`config.mk`:
```
export PLATFORM = ihp-sg13g2
export DESIGN_NAME = id_ex_pipe_reg
export DESIGN_NICKNAME = d
export VERILOG_FILES = /design/src/rtl/id_ex_pipe_reg.sv
export SDC_FILE = /design/constraint.sdc
export NUM_CORES = 1
export LEC_CHECK = 0
export BUFFER_PORTS_ARGS = -buffer_cell sg13g2_buf_2
export CAP_MARGIN = 5
export CORE_MARGIN = 22
export CORE_UTILIZATION = 49
export CTS_CLUSTER_DIAMETER = 30
export DETAILED_ROUTE_END_ITERATION = 8
export MAX_ROUTING_LAYER = Metal4
export PLACE_DENSITY = 0.81
export SLEW_MARGIN = 20
export SYNTH_ARGS = -nofsm -noshare
export SYNTH_HDL_FRONTEND = slang
export SYNTH_SLANG_ARGS = --single-unit
```
`constraint.sdc`:
```
create_clock -name i_CLK -period 1.6 [get_ports i_CLK]
set_clock_uncertainty 0.1 [all_clocks]
set_input_delay 0.16 -clock i_CLK [delete_from_list [all_inputs] [get_ports i_CLK]]
set_output_delay 0.16 -clock i_CLK [all_outputs]
set_load 0.01 [all_outputs]
```
`src/rtl/id_ex_pipe_reg.sv`:
```
// Decode-to-execute pipeline register.
// Carries the decode control word, register read data, register specifiers
// and extended immediate into the execute stage. It also detects load-use
// hazards, inserts one bubble for each one, and keeps a saturating count of
// every bubble it inserts.
module id_ex_pipe_reg #(
    parameter int DATA_WIDTH = 32,
    parameter int REG_ADDR_W = 5,
    parameter int CNT_W      = 16
) (
    input  logic                  i_CLK,
    input  logic                  i_RST_n,

    // Decode stage
    input  logic                  i_ValidD,
    input  logic                  i_RegWriteD,
    input  logic                  i_MemtoRegD,
    input  logic                  i_MemWriteD,
    input  logic                  i_ALUSrcD,
    input  logic                  i_RegDstD,
    input  logic                  i_LoadD,
    input  logic [2:0]            i_ALUControlD,
    input  logic [DATA_WIDTH-1:0] i_RD1D,
    input  logic [DATA_WIDTH-1:0] i_RD2D,
    input  logic [DATA_WIDTH-1:0] i_SignImmD,
    input  logic [REG_ADDR_W-1:0] i_RsD,
    input  logic [REG_ADDR_W-1:0] i_RtD,
    input  logic [REG_ADDR_W-1:0] i_RdD,

    // Hazard / flow control
    input  logic                  i_StallE,
    input  logic                  i_FlushE,

    // Execute stage
    output logic                  o_RegWriteE,
    output logic                  o_MemtoRegE,
    output logic                  o_MemWriteE,
    output logic                  o_ALUSrcE,
    output logic                  o_RegDstE,
    output logic                  o_LoadE,
    output logic                  o_ValidE,
    output logic [2:0]            o_ALUControlE,
    output logic [DATA_WIDTH-1:0] o_RD1E,
    output logic [DATA_WIDTH-1:0] o_RD2E,
    output logic [DATA_WIDTH-1:0] o_SignImmE,
    output logic [REG_ADDR_W-1:0] o_RsE,
    output logic [REG_ADDR_W-1:0] o_RtE,
    output logic [REG_ADDR_W-1:0] o_RdE,

    output logic                  o_StallF,
    output logic                  o_StallD,
    output logic                  o_LwStall,
    output logic [CNT_W-1:0]      o_BubbleCount
);

    logic lwStall;
    logic insertBubble;
    logic cntAtMax;

    // Load-use detect. A load in E that targets a register the real
    // instruction in D reads must be separated from it by one bubble.
    // Register zero is never a true dependency.
    always_comb begin
        // NOTE: every always_comb output gets a value before any condition is
        // tested, so no path can leave it unassigned and infer a latch.
        lwStall      = 1'b0;
        insertBubble = 1'b0;
        if (o_ValidE && o_LoadE && i_ValidD && (o_RtE != '0) &&
            ((o_RtE == i_RsD) || (o_RtE == i_RtD))) begin
            lwStall = 1'b1;
        end
        // A held E stage beats a bubble: D is frozen too, so nothing is lost.
        insertBubble = !i_StallE && (lwStall || i_FlushE);
    end

    assign o_LwStall = lwStall;
    assign o_StallF  = lwStall | i_StallE;
    assign o_StallD  = lwStall | i_StallE;
    assign cntAtMax  = &o_BubbleCount;

    // E-stage register: hold on stall, zero on bubble, otherwise capture D.
    always_ff @(posedge i_CLK or negedge i_RST_n) begin
        if (!i_RST_n) begin
            // NOTE: sequential state uses non-blocking assignments so every
            // register samples values from before the edge, regardless of the
            // order of the statements.
            o_ValidE      <= 1'b0;
            o_RegWriteE   <= 1'b0;
            o_MemtoRegE   <= 1'b0;
            o_MemWriteE   <= 1'b0;
            o_ALUSrcE     <= 1'b0;
            o_RegDstE     <= 1'b0;
            o_LoadE       <= 1'b0;
            o_ALUControlE <= '0;
            o_RD1E        <= '0;
            o_RD2E        <= '0;
            o_SignImmE    <= '0;
            o_RsE         <= '0;
            o_RtE         <= '0;
            o_RdE         <= '0;
        end else if (i_StallE) begin
            // Hold: every E register keeps its value.
        end else if (insertBubble) begin
            o_ValidE      <= 1'b0;
            o_RegWriteE   <= 1'b0;
            o_MemtoRegE   <= 1'b0;
            o_MemWriteE   <= 1'b0;
            o_ALUSrcE     <= 1'b0;
            o_RegDstE     <= 1'b0;
            o_LoadE       <= 1'b0;
            o_ALUControlE <= '0;
            o_RD1E        <= '0;
            o_RD2E        <= '0;
            o_SignImmE    <= '0;
            o_RsE         <= '0;
            o_RtE         <= '0;
            o_RdE         <= '0;
        end else begin
            o_ValidE      <= i_ValidD;
            o_RegWriteE   <= i_RegWriteD;
            o_MemtoRegE   <= i_MemtoRegD;
            o_MemWriteE   <= i_MemWriteD;
            o_ALUSrcE     <= i_ALUSrcD;
            o_RegDstE     <= i_RegDstD;
            o_LoadE       <= i_LoadD;
            o_ALUControlE <= i_ALUControlD;
            o_RD1E        <= i_RD1D;
            o_RD2E        <= i_RD2D;
            o_SignImmE    <= i_SignImmD;
            o_RsE         <= i_RsD;
            o_RtE         <= i_RtD;
            o_RdE         <= i_RdD;
        end
    end

    // Bubble counter: counts each inserted bubble and sticks at all-ones.
    always_ff @(posedge i_CLK or negedge i_RST_n) begin
        if (!i_RST_n) begin
            o_BubbleCount <= '0;
        end else if (insertBubble && !cntAtMax) begin
            o_BubbleCount <= o_BubbleCount + CNT_W'(1);
        end
    end

endmodule

```
# --- Yosys cells after proc, flatten, opt, wreduce, memory -nomap -nowiden ---
# Cells that the tools add are included.
totals:
  register_bits: 137
  in_bits: 125
  wordCells: 46
  output_inout_bits: 140
classes:
  bitwise: 1
  n_mux: 15
  n_eq_ne: 2
  n_reduce_logical: 12
  n_addsub: 1
ops:
  columns: ["op", "n"]
  rows:
  - ["2-to-1 mux 32 bit", 3]
  - ["adder 16 x 1 -> 16 bit (second input constant)", 1]
  - ["AND reduction 16 bit", 1]
  - ["2-to-1 mux 5 bit", 3]
  - ["== test 5 bit", 2]
  - ["2-to-1 mux 1 bit", 8]
  - ["logical AND 1 bit", 6]
  - ["nonzero test 5 bit", 1]
  - ["2-to-1 mux 3 bit", 1]
  - ["zero test 1 bit", 2]
  - ["logical OR 1 bit", 2]
  - ["OR 1 bit", 1]

# --- Longest topological paths before layout ---
# Gate-level depths: netlist of the first run.
depth:
  ltp_word: 8
  depth_mapped: 9
  depth_no_buf: 6

# --- Least setup slack after synthesis of the first run ---
# Ideal clock, no wire load.
synth_path:
  path_kind: "register to register"
  start: "register o_RtE[4]"
  end: "register o_BubbleCount[10]"
  n_path_buf: 3
  setup_slack_ns: 0.283
  arrival_ns: 1.093
  period_less_slack_ns: 1.317
  path_stages_with_launch: 10
  cell_sequence: "dfrbpq_1 -> xor2_1 -> nor3_1 -> a22oi_1 -> o21ai_1 -> buf_2 -> buf_8 -> buf_8 -> nand3_1 -> xnor2_1"
synth_between:
  elab_chain_len: 7
  word_cells_on_any_way: 10
  cone_classes: "eq/ne (2); mux (1); reduce/logical (7)"
synth_rtl:
  columns: ["element", "line_no", "rtl"]
  rows:
  - ["start, declared", "47", "output logic [REG_ADDR_W-1:0] o_RtE,"]
  - ["start signal, assigned", "131", "o_RtE <= i_RtD;"]
  - ["== test 5 bit or nonzero test 5 bit (tied branches)", "69, 68", null]
  - ["logical OR 1 bit or logical AND 1 bit (tied branches)", "69, 68", null]
  - ["logical AND 1 bit (*)", "68", "if (o_ValidE && o_LoadE && i_ValidD && (o_RtE != '0) &&"]
  - ["2-to-1 mux 1 bit (*)", "68", null]
  - ["logical OR 1 bit (*)", "73", "insertBubble = !i_StallE && (lwStall || i_FlushE);"]
  - ["logical AND 1 bit (*)", "73", null]
  - ["logical AND 1 bit (*)", "140", "end else if (insertBubble && !cntAtMax) begin"]
  - ["end signal, assigned", "141", "o_BubbleCount <= o_BubbleCount + CNT_W'(1);"]
  - ["end, declared", "53", "output logic [CNT_W-1:0] o_BubbleCount"]
# Mark *: on every way between the ends. The rest lies on a longest branch, timed or not.
# A chain may end at the register's enable or synchronous reset.

# --- Worst setup path in the final report of the first run ---
layout_path:
  start: "input port i_RtD[3]"
  end: "output port o_StallD"
layout_between:
  elab_chain_len: 5
layout_rtl:
  columns: ["element", "line_no", "rtl"]
  rows:
  - ["start, declared", "27", "input logic [REG_ADDR_W-1:0] i_RtD,"]
  - ["== test 5 bit", "69", "((o_RtE == i_RsD) || (o_RtE == i_RtD))) begin"]
  - ["logical OR 1 bit", "69", null]
  - ["logical AND 1 bit", "68", null]
  - ["2-to-1 mux 1 bit", "68", null]
  - ["OR 1 bit", "78", "assign o_StallD = lwStall | i_StallE;"]
  - ["end, declared", "51", "output logic o_StallD,"]
# Every way passes these cells.

==> metrics.cfg, run 1 <==
[final_layout]
diodes = 0
nNetsFinal = 1240
design_area_mm2 = 0.01720
nFillCells = 729
seq_area_mm2 = 0.006721
syn_to_final_growth_pct = 59.47
multiInputGateArea_mm2 = 0.003689
drive_gt1_share_pct = 29.77

[synthesis]
syn_nets = 744
yosysWarningCount = 1
netlist-cell-type-count = 21
yosysSeqAreaShare_pct = 62.23
syn-cell-area_mm2 = 0.01078
yosys.area.top_type = dfrbpq_1
synth.top_cells.by_area = dfrbpq_1, nand2_1, o21ai_1, xnor2_1, buf_1
synthCells = 619
synth_top_area_share_pct = 62.23
ys_seq_elements = 137
syn_avg_cell_area_um2 = 17.42

[routing]
routed_wl_um = 38220
drtAntennaViolNets = 0
wl_metal2_um = 18860
drc = 0
wl_metal4_um = 2593
dr.pass1.iters = 4
first_iter_violations = 560
vias_per_cell = 6.031
routedWlPerCell_um = 34.06
metal3_length_um = 16760
vias = 6767

[timing]
fin_crit_ps = 1601
post-route-period-util_pct = 100.1
slew_headroom_pct = 89.67
drv_fanout = 1
rsz0062_at_grt = true
clock.fmax_mhz = 624.4
hold_viol = 0
setup_slack_ps = -1.470
setup_viol = 1
maxSlewViolCount = 0
worst_pin_slew_ps = 259.0
setup_tns_ps = -1.470

[worst_setup_path]
cp.arrival_ps = 1340
critical_path.most_common_cell = buf_2
crit_required_ps = 1340
cp_num_buf_inv = 4
cp-end-kind = output port
max_stage_delay_ps = 380
crit_type = in -> out
path_max_fanout = 2
crit_family = buffers and inverters
crit_chain = dlygate4sd3_1, buf_2, xor2_1, nor3_2, a22oi_1, buf_2, o21ai_1, buf_2
cp_slowest_cell = dlygate4sd3_1
start_kind = primary input

[placement]
post-dp-hpwl_um = 22900
place.gp.congestion = 0.7896
dpl-instance-area_mm2 = 0.01362
port-buffer-count = 264

[power]
internal_power_mw = 8.543
p_sw_share_pct = 19.14
clkPwrFrac_pct = 40.6
share_seq_of_total_power_pct = 48.8
p_switching_mw = 2.023
comb_power_share_pct = 10.7
leakagePower_nw = 485.4
cellPowerDensity_mw_per_mm2 = 614.4
vdd.ir_drop.worst_mv = 17.89

[grt]
grt_first_pass_wirelength_um = 55010
track_usage_pct = 18.77
antenna_found_initial = 0
grt_start_max_net_pins = 17
first_global_vias = 6805
overflow = 0

[clock_tree]
insertion_delay_ps = 360
cts_tree = done
clk_pin_slew_ps = 20
clock_path_buffers = 3
h-tree-depth = 5
clock-sinks = 137
numCtsBuffers = 49
cts-root-buf = buf_8

[die]
die_w_um = 192.4
num_rows = 39
die_area_mm2 = 0.03700
start_util_pct = 49.48
nWellTaps = 0
ioPinCount = 265
die_height_um = 192.4
coreArea_mm2 = 0.02179

[run]
cap_violations = 0

[worst_hold_path]
hold_path_class = in -> reg

[status]
violations = max-fanout violations, negative setup slack
outcome = finished, violations left

==> per-layer routing <==
metal | GRT usage, % | share of wire, % | up-vias
Metal5 | - | 0 | -
Metal4 | 1.653 | 6.8 | 0
Metal3 | 20.44 | 44 | 397
Metal2 | 33.70 | 49 | 3239
Metal1 | - | - | 3131
==> repair_timing <==
| action | in CTS | in global routing |
|---|---|---|
| setup buffers | 0 | 7 |
| cloned | 0 | 0 |
| hold endpoints to repair | 125 | 0 |
| hold buffers | 122 | 0 |
| pin swaps | 0 | 6 |
| endpoints found under the setup margin | 2 | 69 |
| resized for setup | 1 | 11 |
==> worst min-delay path, delay by kind of cell <==
kind	cells	cell delay, ps
simple gates	2	130
buf+inv	1	120
xor+xnor	1	50
==> Yosys cell counts <==
library cell,n
a22oi_1,1
nor3_2,1
buf_8,3
nand4_1,6
nand3_1,8
nand2_1,249
and3_1,4
o21ai_1,123
inv_1,3
and2_1,2
nand2b_1,4
nand3b_1,1
xnor2_1,14
xor2_1,10
nor4_1,1
mux2_1,1
buf_1,27
buf_2,14
nor3_1,4
nor2_1,6
dfrbpq_1,137
==> state kept, by name (all words and copies together) (netlist names) <==
signal and flops:
o_ALUControlE 3, o_ALUSrcE 1, o_BubbleCount 16, o_LoadE 1, o_MemWriteE 1, o_MemtoRegE 1
o_RD1E 32, o_RD2E 32, o_RdE 5, o_RegDstE 1, o_RegWriteE 1, o_RsE 5
o_RtE 5, o_SignImmE 32, o_ValidE 1
==> kinds of logic (layout without fill, tap and decap cells) <==
group                  Yosys count  count (layout)  share of synthesized area [%]
AND/OR/NAND/NOR                286             286                          20.12
flip-flops                     137             137                          62.23
AO/OA/AOI/OAI                  124             124                          10.45
multiplexers                     1               1                         0.1682
XOR/XNOR                        24              24                          3.230
buffers and inverters           47             550                          3.802
==> placed cells by master (no fill, tap or decap), drive strengths merged <==
master / count
and2: 2
and3: 4
nor4: 1
xnor2: 14
buf: 416
nor3: 5
nand3: 8
a22oi: 1
nand2b: 4
nand2: 249
o21ai: 123
nand3b: 1
inv: 12
nand4: 6
xor2: 10
dlygate4sd3: 122
dfrbpq: 137
mux2: 1
nor2: 6
==> cell type report <==
class	count	share of cell area, %
multi-input cells	435	21.45
repair buffers	489	30.35
flip-flops and latches	137	39.08
clock buffers	49	8.746
inverters	3	0.09495
clock inverters	9	0.2848
==> through the flow <==
step,util (%),power [mW],hold WS (ps),cells,worst slack [ps]
final,78.91,10.57,44.76,1122,-1.470
after global routing,78.91,10.82,66.68,1122,-41.35
after CTS,78.75,10.43,42.04,1121,1.811
after detailed placement,62.47,6.039,179.4,941,44.75
after global placement,62.47,6.019,176.5,941,75.57
after floorplan,-,5.492,157.0,619,283.0
==> power groups by stage <==
stage | combinational, mW | sequential (mW) | clock, mW
6_report | 1.13 | 5.16 | 4.29
2_1_floorplan | 0.277 | 5.21 | 0
4_1_cts | 1.06 | 5.14 | 4.24
3_5_place_dp | 0.867 | 5.17 | 0
5_1_grt | 1.20 | 5.18 | 4.45
3_3_place_gp | 0.853 | 5.17 | 0
==> worst paths after layout <==
| check | start | to | slack [ps] | cells after the start |
|---|---|---|---|---|
| worst max-delay path | i_RtD[3] | o_StallD | -1 | 8 |
| worst min-delay path | i_StallE | o_BubbleCount[9] | 40 | 4 |
| worst max register to register | o_RtE[0] | o_BubbleCount[4] | 120 | 8 |
| worst min register to register | o_RD2E[23] | o_RD2E[23] | 190 | 2 |
| max in group asynchronous | i_RST_n | o_RD2E[15] | 520 | 4 |
| min in group asynchronous | i_RST_n | o_RD2E[29] | 330 | 2 |
(Power assumes the default switching activity.)
==> inputs of run 2 (changes only) <==
--- a/config.mk
+++ b/config.mk
@@ -11,6 +11,7 @@
 export CORE_UTILIZATION = 49
 export CTS_CLUSTER_DIAMETER = 30
 export DETAILED_ROUTE_END_ITERATION = 8
+export GPL_TIMING_DRIVEN = 0
 export MAX_ROUTING_LAYER = Metal4
 export PLACE_DENSITY = 0.81
 export SLEW_MARGIN = 20
==> run 2 against run 1 <==
Against the previous run:
- the run still ends with max-fanout violations, negative setup slack unresolved
- power down 0.14%
- routed wire length down 1.8%
- critical path depth unchanged
- via count down 0.53%
- clock-buffer cell count unchanged
- combinational power about the same
- sequential power about the same
- flip-flop and latch count unchanged
- global-route usage down 0.51 points
- critical path type is now reg -> out
- highest routed layer unchanged
==> metrics.cfg, run 2 (synthesized netlist as in run 1, its figures left out) <==
[die]
start_util_pct = 49.48  ; unchanged
die_height_um = 192.4  ; unchanged
coreArea_mm2 = 0.02179  ; unchanged
die_w_um = 192.4  ; unchanged
nWellTaps = 0  ; unchanged
ioPinCount = 265  ; unchanged
num_rows = 39  ; unchanged
die_area_mm2 = 0.03700  ; unchanged

[worst_hold_path]
min_path_cells = 4  ; unchanged
hold_start = i_StallE
min_to = o_BubbleCount[2]
hold_path_class = in -> reg

[grt]
track_usage_pct = 18.25  ; -0.51 points
antenna_found_initial = 0  ; unchanged
overflow = 0  ; unchanged
grt_first_pass_wirelength_um = 53760  ; -2.3%
first_global_vias = 6757  ; -0.71%
grt_start_max_net_pins = 17  ; unchanged

[worst_setup_path]
cp_slowest_cell = dfrbpq_2
rrSetupSlack_ps = -30  ; -150 ps
crit_chain = buf_1, xor2_1, nor2_2, a22oi_1, buf_2, o21ai_1, buf_1, buf_2
cp-end-kind = output port
crit_required_ps = 1340  ; about the same
cp.arrival_ps = 1400  ; +60 ps
r2r_end = o_SignImmE[14]
max_stage_delay_ps = 200  ; -180 ps
timing.rr.start = o_RtE[2]
path_max_fanout = 3  ; +1
crit_type = reg -> out
reg2reg_depth = 12  ; +4
start_kind = flip-flop

[final_layout]
mostFrequentLayoutCell = buf_2
drive_gt1_share_pct = 30.96  ; +1.2 points
nNetsFinal = 1255  ; +1.2%
design_area_mm2 = 0.01751  ; +1.8%
syn_to_final_growth_pct = 62.35
diodes = 0  ; unchanged
fin_cells = 1137  ; +1.3%
final_cell_mix = buf_2, nand2_1, dfrbpq_1
nFillCells = 759  ; +4.1%
reg_top3 = o_RD1E x32, o_RD2E x32, o_SignImmE x32

[clock_tree]
cts-root-buf = buf_8
numCtsBuffers = 49  ; unchanged
clock_path_buffers = 3  ; unchanged
h-tree-depth = 5  ; unchanged
clock-sinks = 137  ; unchanged
insertion_delay_ps = 360  ; about the same
clk_pin_slew_ps = 30  ; about the same
cts_tree = done

[placement]
port-buffer-count = 263  ; -0.38%
dp_slack_ps = -345.4  ; -390.1 ps
dp.cells = 948  ; +0.74%
dpl-instance-area_mm2 = 0.01365  ; +0.25%
place.gp.congestion = 0.7822  ; -0.94%
post-dp-hpwl_um = 23770  ; +3.8%

[power]
power.total_mw = 10.55  ; -0.14%
leakagePower_nw = 461.3  ; -5.0%
vdd.ir_drop.worst_mv = 6.045  ; -66%
cellPowerDensity_mw_per_mm2 = 602.6  ; -1.9%

[status]
violations = max-fanout violations, negative setup slack
outcome = finished, violations left

[timing]
setup_tns_ps = -101.7  ; -100.2 ps
setup_viol = 6  ; +5
setup_slack_ps = -55.91  ; -54.44 ps
maxSlewViolCount = 0  ; unchanged
clock.fmax_mhz = 603.9  ; -3.3%
drv_fanout = 1  ; unchanged
fin_crit_ps = 1656  ; +54.44 ps
slew_headroom_pct = 89.23  ; -0.44 points
worst_pin_slew_ps = 270.1  ; +11.14 ps
post-route-period-util_pct = 103.5  ; +3.4 points
hold_viol = 0  ; unchanged
rsz0062_at_grt = true

[routing]
vias_per_cell = 5.920  ; -1.8%
routedWlPerCell_um = 33.00  ; -3.1%
routed_wl_um = 37520  ; -1.8%
first_iter_violations = 456  ; -19%
dr.pass1.iters = 5  ; +1
drtAntennaViolNets = 0  ; unchanged
drc = 0  ; unchanged
vias = 6731  ; -0.53%

[run]
cap_violations = 0  ; unchanged

## run 2: cell count changes in the layout (fill, tap and decap cells not counted)
cell | previous run | this run
buf_8 | 37 | 39
buf_1 | 91 | 90
nor2_1 | 6 | 5
buf_2 | 271 | 276
buf_4 | 1 | 8
buf_16 | 16 | 19
dlygate4sd3_1 | 122 | 121
nor2_2 | 0 | 1
## run 2: through the flow
stage	hold WS, ps	utilization (%)
4_1_cts	0.4202	79.13
6_report	9.815	80.34
3_3_place_gp	176.4	60.43
3_5_place_dp	180.2	62.63
2_1_floorplan	157.0	-
5_1_grt	7.768	80.34
## run 2: worst max-delay path: cells and delay by family, from the launching register on
kind | cells | cell delay [ps]
buf+inv | 4 | 390
xor+xnor | 1 | 110
flops | 1 | 200
simple gates | 1 | 70
compound gates | 2 | 260
## run 2: cell type report
class | instances | area [um2] | share of cell area (%)
sequential | 137 | 6721 | 38.38
timing repair buffer | 460 | 5097 | 29.11
multi-input combinational | 435 | 3692 | 21.09
clock buffer | 49 | 1504 | 8.591
buffer | 44 | 430.0 | 2.456
clock inverter | 9 | 48.99 | 0.2798
inverter | 3 | 16.33 | 0.09326
## run 2: how the worst max path moves through the flow
stage / cells after the start / slack [ps] / endpoint / startpoint
5_1_grt: 8 / -110 / o_StallF / o_RtE[2]
4_1_cts: 7 / 5 / o_StallF / o_RtE[3]
3_5_place_dp: 11 / -350 / o_BubbleCount[10] / o_RtE[0]
6_report: 8 / -60 / o_StallF / o_RtE[2]
2_1_floorplan: 9 / 280 / o_BubbleCount[10] / o_RtE[4]
3_3_place_gp: 1 / -610 / o_RD2E[5] / i_RST_n
## run 2: routing by layer
metal   up-vias  routed length, um  part of all wire (%)  track usage (%)
Metal5        -                  0                     0                -
Metal4        0               2196                   5.9           0.9553
Metal3      320              16580                    44            20.30
Metal2     3259              18740                    50            32.90
Metal1     3152                  -                     -                -
## run 2: repair_timing
item / in CTS / in global routing
pin swaps: 2 / 22
endpoints found under the setup margin: 116 / 88
setup buffers: 1 / 12
hold buffers: 121 / 0
endpoints found under the hold margin: 121 / 0
gates resized for setup: 20 / 27
## run 2: power breakdown
| group | switching (mW) | total, mW | internal (mW) |
|---|---|---|---|
| Combinational | 0.561 | 1.14 | 0.584 |
| Clock | 1.28 | 4.25 | 2.98 |
| Sequential | 0.146 | 5.16 | 5.01 |
==> inputs of run 3 (changes only) <==
--- a/config.mk
+++ b/config.mk
@@ -11,9 +11,11 @@
 export CORE_UTILIZATION = 49
 export CTS_CLUSTER_DIAMETER = 30
 export DETAILED_ROUTE_END_ITERATION = 8
+export GPL_ROUTABILITY_DRIVEN = 0
 export GPL_TIMING_DRIVEN = 0
 export MAX_ROUTING_LAYER = Metal4
-export PLACE_DENSITY = 0.81
+export PLACE_DENSITY = 0.84
+export SETUP_SLACK_MARGIN = 0.1
 export SLEW_MARGIN = 20
 export SYNTH_ARGS = -nofsm -noshare
 export SYNTH_HDL_FRONTEND = slang
==> run 3 against run 2 <==
Against the previous run:
- the flow still finishes with violations (max-fanout violations, negative setup slack)
- largest power group unchanged
- critical path depth is 1 lower
- routed wire length rose by 12%
- register-to-register slack got worse by 30 ps
- final cell count rose by 2.4%
==> metrics.cfg, run 3 (synthesized netlist as in run 1, its figures left out) <==
[worst_setup_path]
crit_required_ps = 1340  ; about the same
start_kind = flip-flop
crit_type = reg -> out
cp.arrival_ps = 1410  ; about the same
cp-end-kind = output port
path_max_fanout = 4  ; +1

[clock_tree]
cts-root-buf = buf_8
cts_tree = done
clock-sinks = 137  ; unchanged
clk_pin_slew_ps = 20  ; about the same
clock_path_buffers = 3  ; unchanged
insertion_delay_ps = 370  ; about the same
numCtsBuffers = 49  ; unchanged
h-tree-depth = 5  ; unchanged

[die]
die_height_um = 192.4  ; unchanged
start_util_pct = 49.48  ; unchanged
die_area_mm2 = 0.03700  ; unchanged
die_w_um = 192.4  ; unchanged
coreArea_mm2 = 0.02179  ; unchanged
nWellTaps = 0  ; unchanged
ioPinCount = 265  ; unchanged
num_rows = 39  ; unchanged

[routing]
routedWlPerCell_um = 36.11  ; +9.4%
drc = 0  ; unchanged
drtAntennaViolNets = 0  ; unchanged
first_iter_violations = 768  ; +68%
routed_wl_um = 42040  ; +12%
dr.pass1.iters = 5  ; unchanged
vias_per_cell = 6.221  ; +5.1%
vias = 7241  ; +7.6%

[placement]
dp_slack_ps = -334.2  ; +11.12 ps
port-buffer-count = 263  ; unchanged
post-dp-hpwl_um = 23980  ; +0.89%
dp.cells = 948  ; unchanged

[grt]
grt_start_max_net_pins = 17  ; unchanged
grt_first_pass_wirelength_um = 53240  ; -0.95%
first_global_vias = 6698  ; -0.87%
track_usage_pct = 18.16  ; -0.093 points
overflow = 0  ; unchanged
antenna_found_initial = 0  ; unchanged

[timing]
maxSlewViolCount = 0  ; unchanged
slew_headroom_pct = 86.25  ; -3.0 points
setup_tns_ps = -694.5  ; -592.8 ps
post-route-period-util_pct = 104.3  ; +0.81 points
clock.fmax_mhz = 599.2  ; -0.78%
worst_pin_slew_ps = 344.8  ; +74.73 ps
setup_viol = 23  ; +17
setup_slack_ps = -68.95  ; -13.03 ps
fin_crit_ps = 1669  ; +13.03 ps
drv_fanout = 1  ; unchanged
hold_viol = 0  ; unchanged
rsz0062_at_grt = true

[final_layout]
mostFrequentLayoutCell = buf_2
final_core_util_pct = 86.60  ; +6.3 points
nNetsFinal = 1282  ; +2.2%
syn_to_final_growth_pct = 75.00
diodes = 0  ; unchanged
final_cell_mix = buf_2, nand2_1, dfrbpq_1
fin_cells = 1164  ; +2.4%
drive_gt1_share_pct = 32.47  ; +1.5 points
reg_top3 = o_RD1E x32, o_RD2E x32, o_SignImmE x32

[power]
cellPowerDensity_mw_per_mm2 = 574.0  ; -4.8%
vdd.ir_drop.worst_mv = 19.70  ; +230%
leakagePower_nw = 430.4  ; -6.7%

[status]
violations = max-fanout violations, negative setup slack
outcome = finished, violations left

[run]
cap_violations = 0  ; unchanged

[worst_hold_path]
hold_path_class = in -> reg

run 3: cell types whose count changed in the layout (fill, tap and decap cells not counted):
cell and change:
buf_4 -8, nand2_1 -4, buf_2 -5, nand2_2 +4
nor3_1 +1, buf_16 +29, dlygate4sd3_1 +1, nor3_2 -1
buf_8 +7, buf_1 +3
run 3: final timing paths:
kind                                  to  cells after the start  startpoint  slack, ps
max                             o_StallF                      7    o_RtE[1]        -70
min                            o_RD1E[2]                      5    i_StallE        160
max reg2reg                  o_MemWriteE                     13    o_RtE[0]        -60
min reg2reg                     o_RdE[1]                      2    o_RdE[1]        190
max in group asynchronous     o_RD1E[10]                      5     i_RST_n        510
min in group asynchronous  o_SignImmE[4]                      3     i_RST_n        230
run 3: metal layers:
metal / routed length (um) / track usage, % / vias up
Metal3: 17430 / 19.72 / 504
Metal5: 0 / - / -
Metal4: 3569 / 1.212 / 0
Metal2: 21040 / 33.08 / 3508
Metal1: - / - / 3229
run 3: timing repair:
action	in CTS	in global routing
hold endpoints to repair	124	0
hold buffers	122	0
setup buffers	8	28
endpoints found under the setup margin	133	114
gates resized for setup	25	106
pin swaps	8	112
run 3: metrics by stage:
step	total power, mW	cell area [um2]	hold slack (ps)
after global placement	5.985	13170	176.1
after floorplan	5.492	10780	157.0
after global routing	11.08	18870	170.5
final	10.83	18870	158.4
after CTS	10.47	17330	123.0
after detailed placement	6.043	13650	180.0
run 3: where the power goes:
group	total, mW	internal, mW	switching (mW)
registers	5.16	5.01	0.156
logic	1.35	0.723	0.623
clock network	4.32	2.98	1.34
run 3: critical path: stages, from the launching register on:
cell and delay [ps]:
dfrbpq_2 200, xor2_1 110, nor3_2 130, a22oi_1 140, buf_2 120, o21ai_1 150
buf_1 110, buf_2 80
run 3: layout make-up:
class / count / area (um2)
clock inverters: 9 / 48.99
repair buffers: 487 / 6069
flip-flops and latches: 137 / 6721
plain buffers: 44 / 814.7
multi-input cells: 435 / 3700
inverters: 3 / 16.33
clock buffers: 49 / 1504
fillers: 590 / 2921
